--- src/rtl/mem_pkg.sv ---
// Shared widths and controller state encoding for the memory responder slice.
package mem_pkg;
  localparam int ADDR_W = 8;
  localparam int DATA_W = 8;
  localparam int WAIT_W = 4;

  typedef enum logic [1:0] {
    LOAD,
    IDLE,
    WAIT,
    ACCESS
  } state_e;
endpackage

--- src/rtl/mem_responder_if.sv ---
// CPU access bus, program-loader stream and debug state for mem_responder.
// CPU side: req is a level sampled only in IDLE; ready is a one-cycle completion pulse, rdata valid from that cycle on.
interface mem_responder_if;
  import mem_pkg::*;

  logic              req;
  logic              we;
  logic [ADDR_W-1:0] addr;
  logic [DATA_W-1:0] wdata;
  logic [DATA_W-1:0] rdata;
  logic              ready;
  logic              busy;
  logic              load_valid;
  logic [DATA_W-1:0] load_data;
  logic              load_last;
  logic              load_ready;
  logic              load_done;
  state_e            dbg_state;

  modport slave (
    input  req, we, addr, wdata, load_valid, load_data, load_last,
    output rdata, ready, busy, load_ready, load_done, dbg_state
  );

  modport master (
    output req, we, addr, wdata, load_valid, load_data, load_last,
    input  rdata, ready, busy, load_ready, load_done, dbg_state
  );
endinterface

--- src/rtl/mem_array.sv ---
// 256x8 single-port storage: synchronous write, registered read port that holds between reads.
module mem_array
  import mem_pkg::*;
#(
  parameter int DEPTH = 256
) (
  input  logic              clk,
  input  logic              rst_n,
  input  logic              en,
  input  logic              we,
  input  logic [ADDR_W-1:0] addr,
  input  logic [DATA_W-1:0] wdata,
  output logic [DATA_W-1:0] rdata
);
  logic [DATA_W-1:0] mem [DEPTH];
  logic [DATA_W-1:0] rdata_q, rdata_d;

  always_comb begin
    rdata_d = rdata_q;
    if (en && !we) rdata_d = mem[addr];
  end

  always_ff @(posedge clk) begin
    if (!rst_n) rdata_q <= '0;
    else        rdata_q <= rdata_d;
  end

  // Contents survive reset; only a write coinciding with reset is dropped.
  always_ff @(posedge clk) begin
    if (rst_n && en && we) mem[addr] <= wdata;
  end

  assign rdata = rdata_q;
endmodule

--- src/rtl/mem_responder.sv ---
// Wait-state memory slave for a simple CPU bus with an optional program loader.
// Define MEM_RESPONDER_LOADER_EN to build the loader; without it the block leaves reset in IDLE.
module mem_responder
  import mem_pkg::*;
#(
  parameter int WAIT_STATES = 1,
  parameter int DEPTH       = 256
) (
  input  logic           clk,
  input  logic           rst_n,
  mem_responder_if.slave bus
);
  localparam logic [WAIT_W-1:0] WAIT_INIT = WAIT_W'(WAIT_STATES);
`ifdef MEM_RESPONDER_LOADER_EN
  localparam state_e RESET_STATE = LOAD;
`else
  localparam state_e RESET_STATE = IDLE;
`endif

  state_e            state_q, state_d;
  logic [ADDR_W-1:0] addr_q, addr_d;
  logic              we_q, we_d;
  logic [DATA_W-1:0] wdata_q, wdata_d;
  logic [WAIT_W-1:0] wait_q, wait_d;
  logic              ready_q, ready_d;
  logic              mem_en, mem_we;
  logic [ADDR_W-1:0] mem_addr;
  logic [DATA_W-1:0] mem_wdata;
  logic [DATA_W-1:0] mem_rdata;
`ifdef MEM_RESPONDER_LOADER_EN
  logic [ADDR_W-1:0] load_ptr_q, load_ptr_d;
  logic              load_done_q, load_done_d;
`else
  logic              unused_load;
  assign unused_load = ^{bus.load_valid, bus.load_data, bus.load_last};
`endif

  always_comb begin
    state_d   = state_q;
    addr_d    = addr_q;
    we_d      = we_q;
    wdata_d   = wdata_q;
    wait_d    = wait_q;
    ready_d   = 1'b0;
    mem_en    = 1'b0;
    mem_we    = 1'b0;
    mem_addr  = addr_q;
    mem_wdata = wdata_q;
`ifdef MEM_RESPONDER_LOADER_EN
    load_ptr_d  = load_ptr_q;
    load_done_d = load_done_q;
`endif
    unique case (state_q)
      LOAD: begin
`ifdef MEM_RESPONDER_LOADER_EN
        if (bus.load_valid) begin
          mem_en     = 1'b1;
          mem_we     = 1'b1;
          mem_addr   = load_ptr_q;
          mem_wdata  = bus.load_data;
          load_ptr_d = load_ptr_q + 1'b1;
          // The pointer never wraps: the byte at the top address ends the load.
          if (bus.load_last || (load_ptr_q == '1)) begin
            state_d     = IDLE;
            load_done_d = 1'b1;
          end
        end
`else
        state_d = IDLE;
`endif
      end
      IDLE: begin
        if (bus.req) begin
          addr_d  = bus.addr;
          we_d    = bus.we;
          wdata_d = bus.wdata;
          wait_d  = WAIT_INIT;
          state_d = (WAIT_STATES == 0) ? ACCESS : WAIT;
        end
      end
      WAIT: begin
        wait_d = wait_q - 1'b1;
        if (wait_q == WAIT_W'(1)) state_d = ACCESS;
      end
      ACCESS: begin
        mem_en  = 1'b1;
        mem_we  = we_q;
        ready_d = 1'b1;
        state_d = IDLE;
      end
      default: state_d = RESET_STATE;
    endcase
  end

  always_ff @(posedge clk) begin
    if (!rst_n) begin
      state_q <= RESET_STATE;
      addr_q  <= '0;
      we_q    <= 1'b0;
      wdata_q <= '0;
      wait_q  <= '0;
      ready_q <= 1'b0;
`ifdef MEM_RESPONDER_LOADER_EN
      load_ptr_q  <= '0;
      load_done_q <= 1'b0;
`endif
    end else begin
      state_q <= state_d;
      addr_q  <= addr_d;
      we_q    <= we_d;
      wdata_q <= wdata_d;
      wait_q  <= wait_d;
      ready_q <= ready_d;
`ifdef MEM_RESPONDER_LOADER_EN
      load_ptr_q  <= load_ptr_d;
      load_done_q <= load_done_d;
`endif
    end
  end

  mem_array #(.DEPTH(DEPTH)) u_mem (
    .clk   (clk),
    .rst_n (rst_n),
    .en    (mem_en),
    .we    (mem_we),
    .addr  (mem_addr),
    .wdata (mem_wdata),
    .rdata (mem_rdata)
  );

  assign bus.rdata     = mem_rdata;
  assign bus.ready     = ready_q;
  assign bus.busy      = (state_q != IDLE);
  assign bus.dbg_state = state_q;
`ifdef MEM_RESPONDER_LOADER_EN
  assign bus.load_ready = (state_q == LOAD);
  assign bus.load_done  = load_done_q;
`else
  assign bus.load_ready = 1'b0;
  assign bus.load_done  = 1'b1;
`endif
endmodule

--- src/flat_wrapper.sv ---
// flat-port wrapper written by rule: the top's interface ports become plain ports
module mem_responder_flat import mem_pkg::*;
#(
  parameter int WAIT_STATES = 1,
  parameter int DEPTH       = 256
)
  (clk, rst_n, bus_req, bus_we, bus_addr, bus_wdata, bus_load_valid, bus_load_data, bus_load_last, bus_rdata, bus_ready, bus_busy, bus_load_ready, bus_load_done, bus_dbg_state);
  mem_responder_if bus_i ();
  input  logic clk;
  input  logic rst_n;
  input wire logic [$bits(bus_i.req)-1:0] bus_req;
  input wire logic [$bits(bus_i.we)-1:0] bus_we;
  input wire logic [$bits(bus_i.addr)-1:0] bus_addr;
  input wire logic [$bits(bus_i.wdata)-1:0] bus_wdata;
  input wire logic [$bits(bus_i.load_valid)-1:0] bus_load_valid;
  input wire logic [$bits(bus_i.load_data)-1:0] bus_load_data;
  input wire logic [$bits(bus_i.load_last)-1:0] bus_load_last;
  output wire logic [$bits(bus_i.rdata)-1:0] bus_rdata;
  output wire logic [$bits(bus_i.ready)-1:0] bus_ready;
  output wire logic [$bits(bus_i.busy)-1:0] bus_busy;
  output wire logic [$bits(bus_i.load_ready)-1:0] bus_load_ready;
  output wire logic [$bits(bus_i.load_done)-1:0] bus_load_done;
  output wire logic [$bits(bus_i.dbg_state)-1:0] bus_dbg_state;
  assign bus_i.req = bus_req;
  assign bus_i.we = bus_we;
  assign bus_i.addr = bus_addr;
  assign bus_i.wdata = bus_wdata;
  assign bus_i.load_valid = bus_load_valid;
  assign bus_i.load_data = bus_load_data;
  assign bus_i.load_last = bus_load_last;
  assign bus_rdata = bus_i.rdata;
  assign bus_ready = bus_i.ready;
  assign bus_busy = bus_i.busy;
  assign bus_load_ready = bus_i.load_ready;
  assign bus_load_done = bus_i.load_done;
  assign bus_dbg_state = bus_i.dbg_state;
  mem_responder #(.WAIT_STATES(WAIT_STATES), .DEPTH(DEPTH)) u_core (.clk(clk), .rst_n(rst_n), .bus(bus_i));
endmodule
--- config.mk ---
export PLATFORM = asap7
export DESIGN_NAME = mem_responder_flat
export DESIGN_NICKNAME = d
export VERILOG_FILES = /design/src/rtl/mem_pkg.sv /design/src/rtl/mem_responder_if.sv /design/src/rtl/mem_array.sv /design/src/rtl/mem_responder.sv /design/src/flat_wrapper.sv
export SDC_FILE = /design/constraint.sdc
export NUM_CORES = 2
export LEC_CHECK = 0
export BUFFER_PORTS_ARGS = -buffer_cell BUFx2_ASAP7_75t_R
export CORE_MARGIN = 1
export CORE_UTILIZATION = 30
export CORNER = TC
export CTS_BUF_LIST = BUFx8_ASAP7_75t_R
export DETAILED_ROUTE_END_ITERATION = 10
export SETUP_SLACK_MARGIN = 15.0
export SYNTH_ARGS = -nofsm -noshare
export SYNTH_HDL_FRONTEND = slang
export SYNTH_SLANG_ARGS = --single-unit
--- constraint.sdc ---
# times in ps, capacitances in fF
create_clock -name clk -period 450 [get_ports clk]
set_input_delay 67.5 -clock clk [delete_from_list [all_inputs] [get_ports clk]]
set_output_delay 67.5 -clock clk [all_outputs]
set_load 2 [all_outputs]
# Yosys cells after proc, flatten, opt, wreduce, memory -nomap -nowiden
# Memories as Yosys holds them, arrays and structs flattened. A register that Yosys moved wholly into a read port is not among the register bits.
# Index checks and enable logic that the tools add are counted.
dict set report classes {
  addsub 1
  n_eq_ne 7
  n_mux 9
  reduce_logical 11
}
# op n
set op_table {}
lappend op_table {{4-bit one-hot mux with 2 select lines} 1}
lappend op_table {{2-bit one-hot mux with 3 select lines} 1}
lappend op_table {{2-bit AND reduction} 3}
lappend op_table {{2-bit equality test, second input constant} 2}
lappend op_table {{4-bit by 1-bit equality test with 1-bit output, second input constant} 1}
lappend op_table {{1-bit two-way mux} 4}
lappend op_table {{2-bit two-way mux} 2}
lappend op_table {{4-bit two-way mux} 1}
lappend op_table {{2-bit by 1-bit inequality test with 1-bit output, second input constant} 2}
lappend op_table {{4-bit by 1-bit subtractor with 4-bit output, second input constant} 1}
lappend op_table {{1-bit logical AND} 3}
lappend op_table {{2-bit by 1-bit equality test with 1-bit output, second input constant} 1}
lappend op_table {{1-bit zero test} 2}
lappend op_table {{2-bit zero test} 1}
lappend op_table {{2-bit inequality test, second input constant} 1}
lappend op_table {{2-bit nonzero test} 1}
lappend op_table {{2-bit OR reduction} 1}
dict set report word_totals {
  ff_bits 24
  ramBits 2048
  in_bits 30
  out_inout_bits 14
  elab_cells 35
  n_memories 1
}
# memory depth width rd rd_clocked_by_memory_dff write_ports line_no
set memory_table {}
lappend memory_table {u_core.u_mem.mem 256 8 1 1 1 mem_array.sv:15} ;# logic [DATA_W-1:0] mem [DEPTH];

# Depth between registers and ports, before layout
dict set report depth {
  ltp_word 6
  depth_mapped 11
  mapped_depth_nobuf 7
}

# Hierarchy
# Synthesis repeated with hierarchy kept, for this count alone.
dict set report hier_totals {
  hier_cells 11351
  hier_area_um2 1404.316
}
# module instances cells_per_inst area_per_inst_um2 seq_area_each_um2
set by_module_without_submodules {}
lappend by_module_without_submodules {mem_array 1 11233 1389.401 599.530}
lappend by_module_without_submodules {mem_responder 1 118 14.915 6.998}

# Least setup slack after synthesis
# Ideal clock, no wire load.
dict set report synth_timing {
  kind {reg2reg}
  startpoint {reg u_core.addr_q[1]}
  endpoint {mem u_core.u_mem.mem[0][0]}
  setup_ps 21.6
  arrival_ps 310.8
  required_ps 428.4
  slack_ps 117.7
  path_stages_with_launch 10
  n_path_buf 6
  synth_period_minus_slack_ps 332.3
  path_cell_list {DFFHQNx1 BUFx6f BUFx6f BUFx3 BUFx3 AND4x1 BUFx2 BUFx2 NAND2x1 AOI21x1}
}
# item line_no
set synth_rtl {}
lappend synth_rtl {{start: declaration} mem_responder.sv:21} ;# logic [ADDR_W-1:0] addr_q, addr_d;
lappend synth_rtl {{start signal: assignment} mem_responder.sv:109} ;# addr_q <= addr_d;
lappend synth_rtl {{end: declaration} mem_array.sv:15}
# No word-level cell before the write port.

==> results.md <==
- Input/output buffers: 31
- Sequential fraction of the synthesis area: a little over two fifths
- Pwr Density: 7680 nW/um2
- Post-synth ARST share: 0%
- RSZ-0062 raised after global routing: true
- Number of global-route vias before repair: a little under 90000
- Yosys top cell area share: 41.6%
- Violated checks: setup timing
- FMAX: between 2000 and 2500 MHz
- Worst EP arrival: ~600 ps
- CP Data Required Time: approximately 580 ps
- Antenna Cells: 0
- LEAKAGE: 1520 nW
- CTS Buf Count: between 200 and 300
- Clk sink count: 2080
- Count of final setup violators: 32
- CTS tree: done
- Worst-path clk slew: 15 ps
- Antenna viol nets, final: 0
- PnR Total Power: ~0.012 W
- Chip width: a little over 70 um
- Htree depth: 5
- Mapped Avg Cell Area: 0.130 um2
- GRT Overall Usage: between 8 and 9%
- Post-Syn Area: approximately 1500 um2
- Post-synth top flop: DFFHQNx1
- Chip height: roughly 72 um
- Most frequent cell after synthesis: AND3x1
- Vias: ~100k
- Initial core utilization: ~30%
- Worst-Skew Late Latency: ~140 ps
- Hold Vio Cnt, Final: 0
- Worst hold margin: 33.7 ps
- Yosys warning count: 1
- Crit path kind: register to register
- Seq cells post-synth: around 2100
- Synth cell types: 31
- Core area: 4830 um2
- Worst Path Max Fanout: 75
- Syn Nets: 11300
- Setup Skew: 13.0 ps
- Area contributors post-synth: DFFHQNx1 42%, AOI21x1 16%, AND3x1 13%
- Routability Congestion: roughly 0.57
- Flop2flop setup slack: -20 ps
- Post-Route WL: 37700 um
- Area delta synth->final: 4.29%
- Worst-margin pin slew: approximately 240 ps
- # nets final: about 11000
- Row cnt: about 260
- Cells after synthesis: between 10000 and 15000
- Critical path launch point type: register
- Fin. max-slew vios: 0
- Detail Placement HPWL: approximately 25000 um
- CTS Root Cell: BUFx8
- Final WS setup: -19.8 ps
- Relative slew slack: 26.0%
- Clock Tree Buf Depth: 4
- Fin crit share: 104%
- Commonest cells post-synth: 2093 x AND3x1, 2080 x DFFHQNx1, 2052 x AOI21x1, 1262 x NAND2x1, 993 x INVx1
- IO Pins: 44
- Worst vdd rail ir drop: between 3 and 4 mV
- Drt pass-1 iters: 4
- Die area: 5140 um2
- DR iter-0 viols: 2841
- Max-cap violations: 0
- Status: complete, but fails checks
- Drt wl/cell: 3.19 um
- Vias per cell: 8.74
- Hold Path Class: input pin to register
- Worst setup EP type: register
- Share of cells above drive strength 1: between 20% and 30%
- Overflow after GRT: 0
- Tmin final: 470 ps
- First-pass GRT wire length: between 50000 and 60000 um
- Largest net degree at the start of global routing: between 100 and 150
- DRC: 0
- Yosys top cell by area: DFFHQNx1
stage by stage:
step / util [%] / instances / setup slack [ps] / instance area, um2 / setup TNS [ps]
5_1_grt: 31.4 / 11800 / -25.4 / 1520 / -179
3_5_place_dp: 30.0 / 11300 / 24.9 / 1450 / 0
3_3_place_gp: 30.0 / 11300 / 18.8 / 1450 / 0
6_report: 31.4 / 11800 / -19.8 / 1520 / -212
2_1_floorplan: - / 11200 / 118 / 1460 / 0
4_1_cts: 31.4 / 11800 / 14.2 / 1520 / 0
path summary, 6_finish.rpt:
path                                       from                                  to  cells after the start
min                                bus_wdata[1]    u_core.mem_wdata[1]$_SDFFE_PN0P_                      6
max               u_core.addr_q[0]$_SDFFE_PN0P_  u_core.u_mem.rdata[3]$_SDFFE_PN0P_                      9
min reg2reg  u_core.u_mem.mem[206][3]$_DFFE_PP_  u_core.u_mem.mem[206][3]$_DFFE_PP_                      1
max reg2reg       u_core.addr_q[0]$_SDFFE_PN0P_  u_core.u_mem.rdata[3]$_SDFFE_PN0P_                      9
cells by family (layout without fill, tap and decap cells):
group | Yosys count | count (layout) | synth area share, %
other cells | 2 | 2 | 0.00600
buf+inv | 2145 | 1991 | 9.03
simple gates | 3511 | 3511 | 21.1
flops | 2080 | 2080 | 41.6
compound gates | 3485 | 3485 | 28.2
worst max-delay path: stages (launching register included):
cell	delay [ps]
DFFHQNx3	68
BUFx12f	24
INVx8	16
BUFx12f	29
OA211x2	95
OA33x2	46
AO21x1	31
AND4x1	27
AO22x1	30
OA21x2	24
what timing repair did:
item / 4_1_cts / 5_1_grt
pin swaps: 0 / 11
resized for setup: 1 / 38
setup buffers: 0 / 4
gates cloned: 0 / 2
hold buffers: 72 / 0
hold endpoints to repair: 24 / 0
setup endpoints to repair: 3 / 99
layer usage:
metal  GRT usage (%)  vias up  routed length (um)  share of wire [%]
M1                 -    38500                   -                  -
M2              21.1    58800               15000                 40
M3              16.9     5581               18300                 48
M4              1.76      564                3540                9.4
M5              1.48        0                 891                2.4
M6                 0        0                   0                  0
M7                 0        -                   0                  0
final cells by class:
cell class | count | area (um2)
clock buffers | 328 | 57.4
inverters | 995 | 43.7
tie cells | 2 | 0.0875
well taps | 773 | 22.5
fillers | 21200 | 3310
multi-input cells | 6996 | 720
clock inverters | 120 | 6.56
repair buffers | 548 | 63.0
flip-flops and latches | 2080 | 607
cell usage in the layout, fill, tap and decap left out, types with 29 or more instances in the layout:
cell type	netlist	final
INVx1	993	1074
BUFx8	0	328
OA211x2	990	990
OAI21x1	42	42
BUFx6f	14	161
BUFx10	0	38
AOI21x1	2052	2052
AO21x1	98	98
NAND2x1	1262	1250
OA33x2	238	238
OR2x2	54	54
BUFx2	991	103
DFFHQNx1	2080	2070
AND3x1	2093	2093
OA21x2	29	29
AND4x1	38	37
AND2x2	35	35
BUFx3	134	228
report_power, final:
group	leakage, nW	internal [W]	total [W]	switching [W]
clock network	83.3	0.00252	0.00458	0.00207
registers	442	0.00555	0.00561	0.0000615
logic	993	0.000573	0.00148	0.000910
state kept, by name, summed over array words and instances, names as in the netlist:
signal and cells:
u_core.u_mem.mem 2048, u_core.addr_q 8, u_core.mem_wdata 8, u_core.bus.ready 1, u_core.u_mem.rdata 8, u_core.bus.dbg_state 2, u_core.we_q 1, u_core.wait_q 4
No activity file was read; power rests on OpenSTA's default activity.
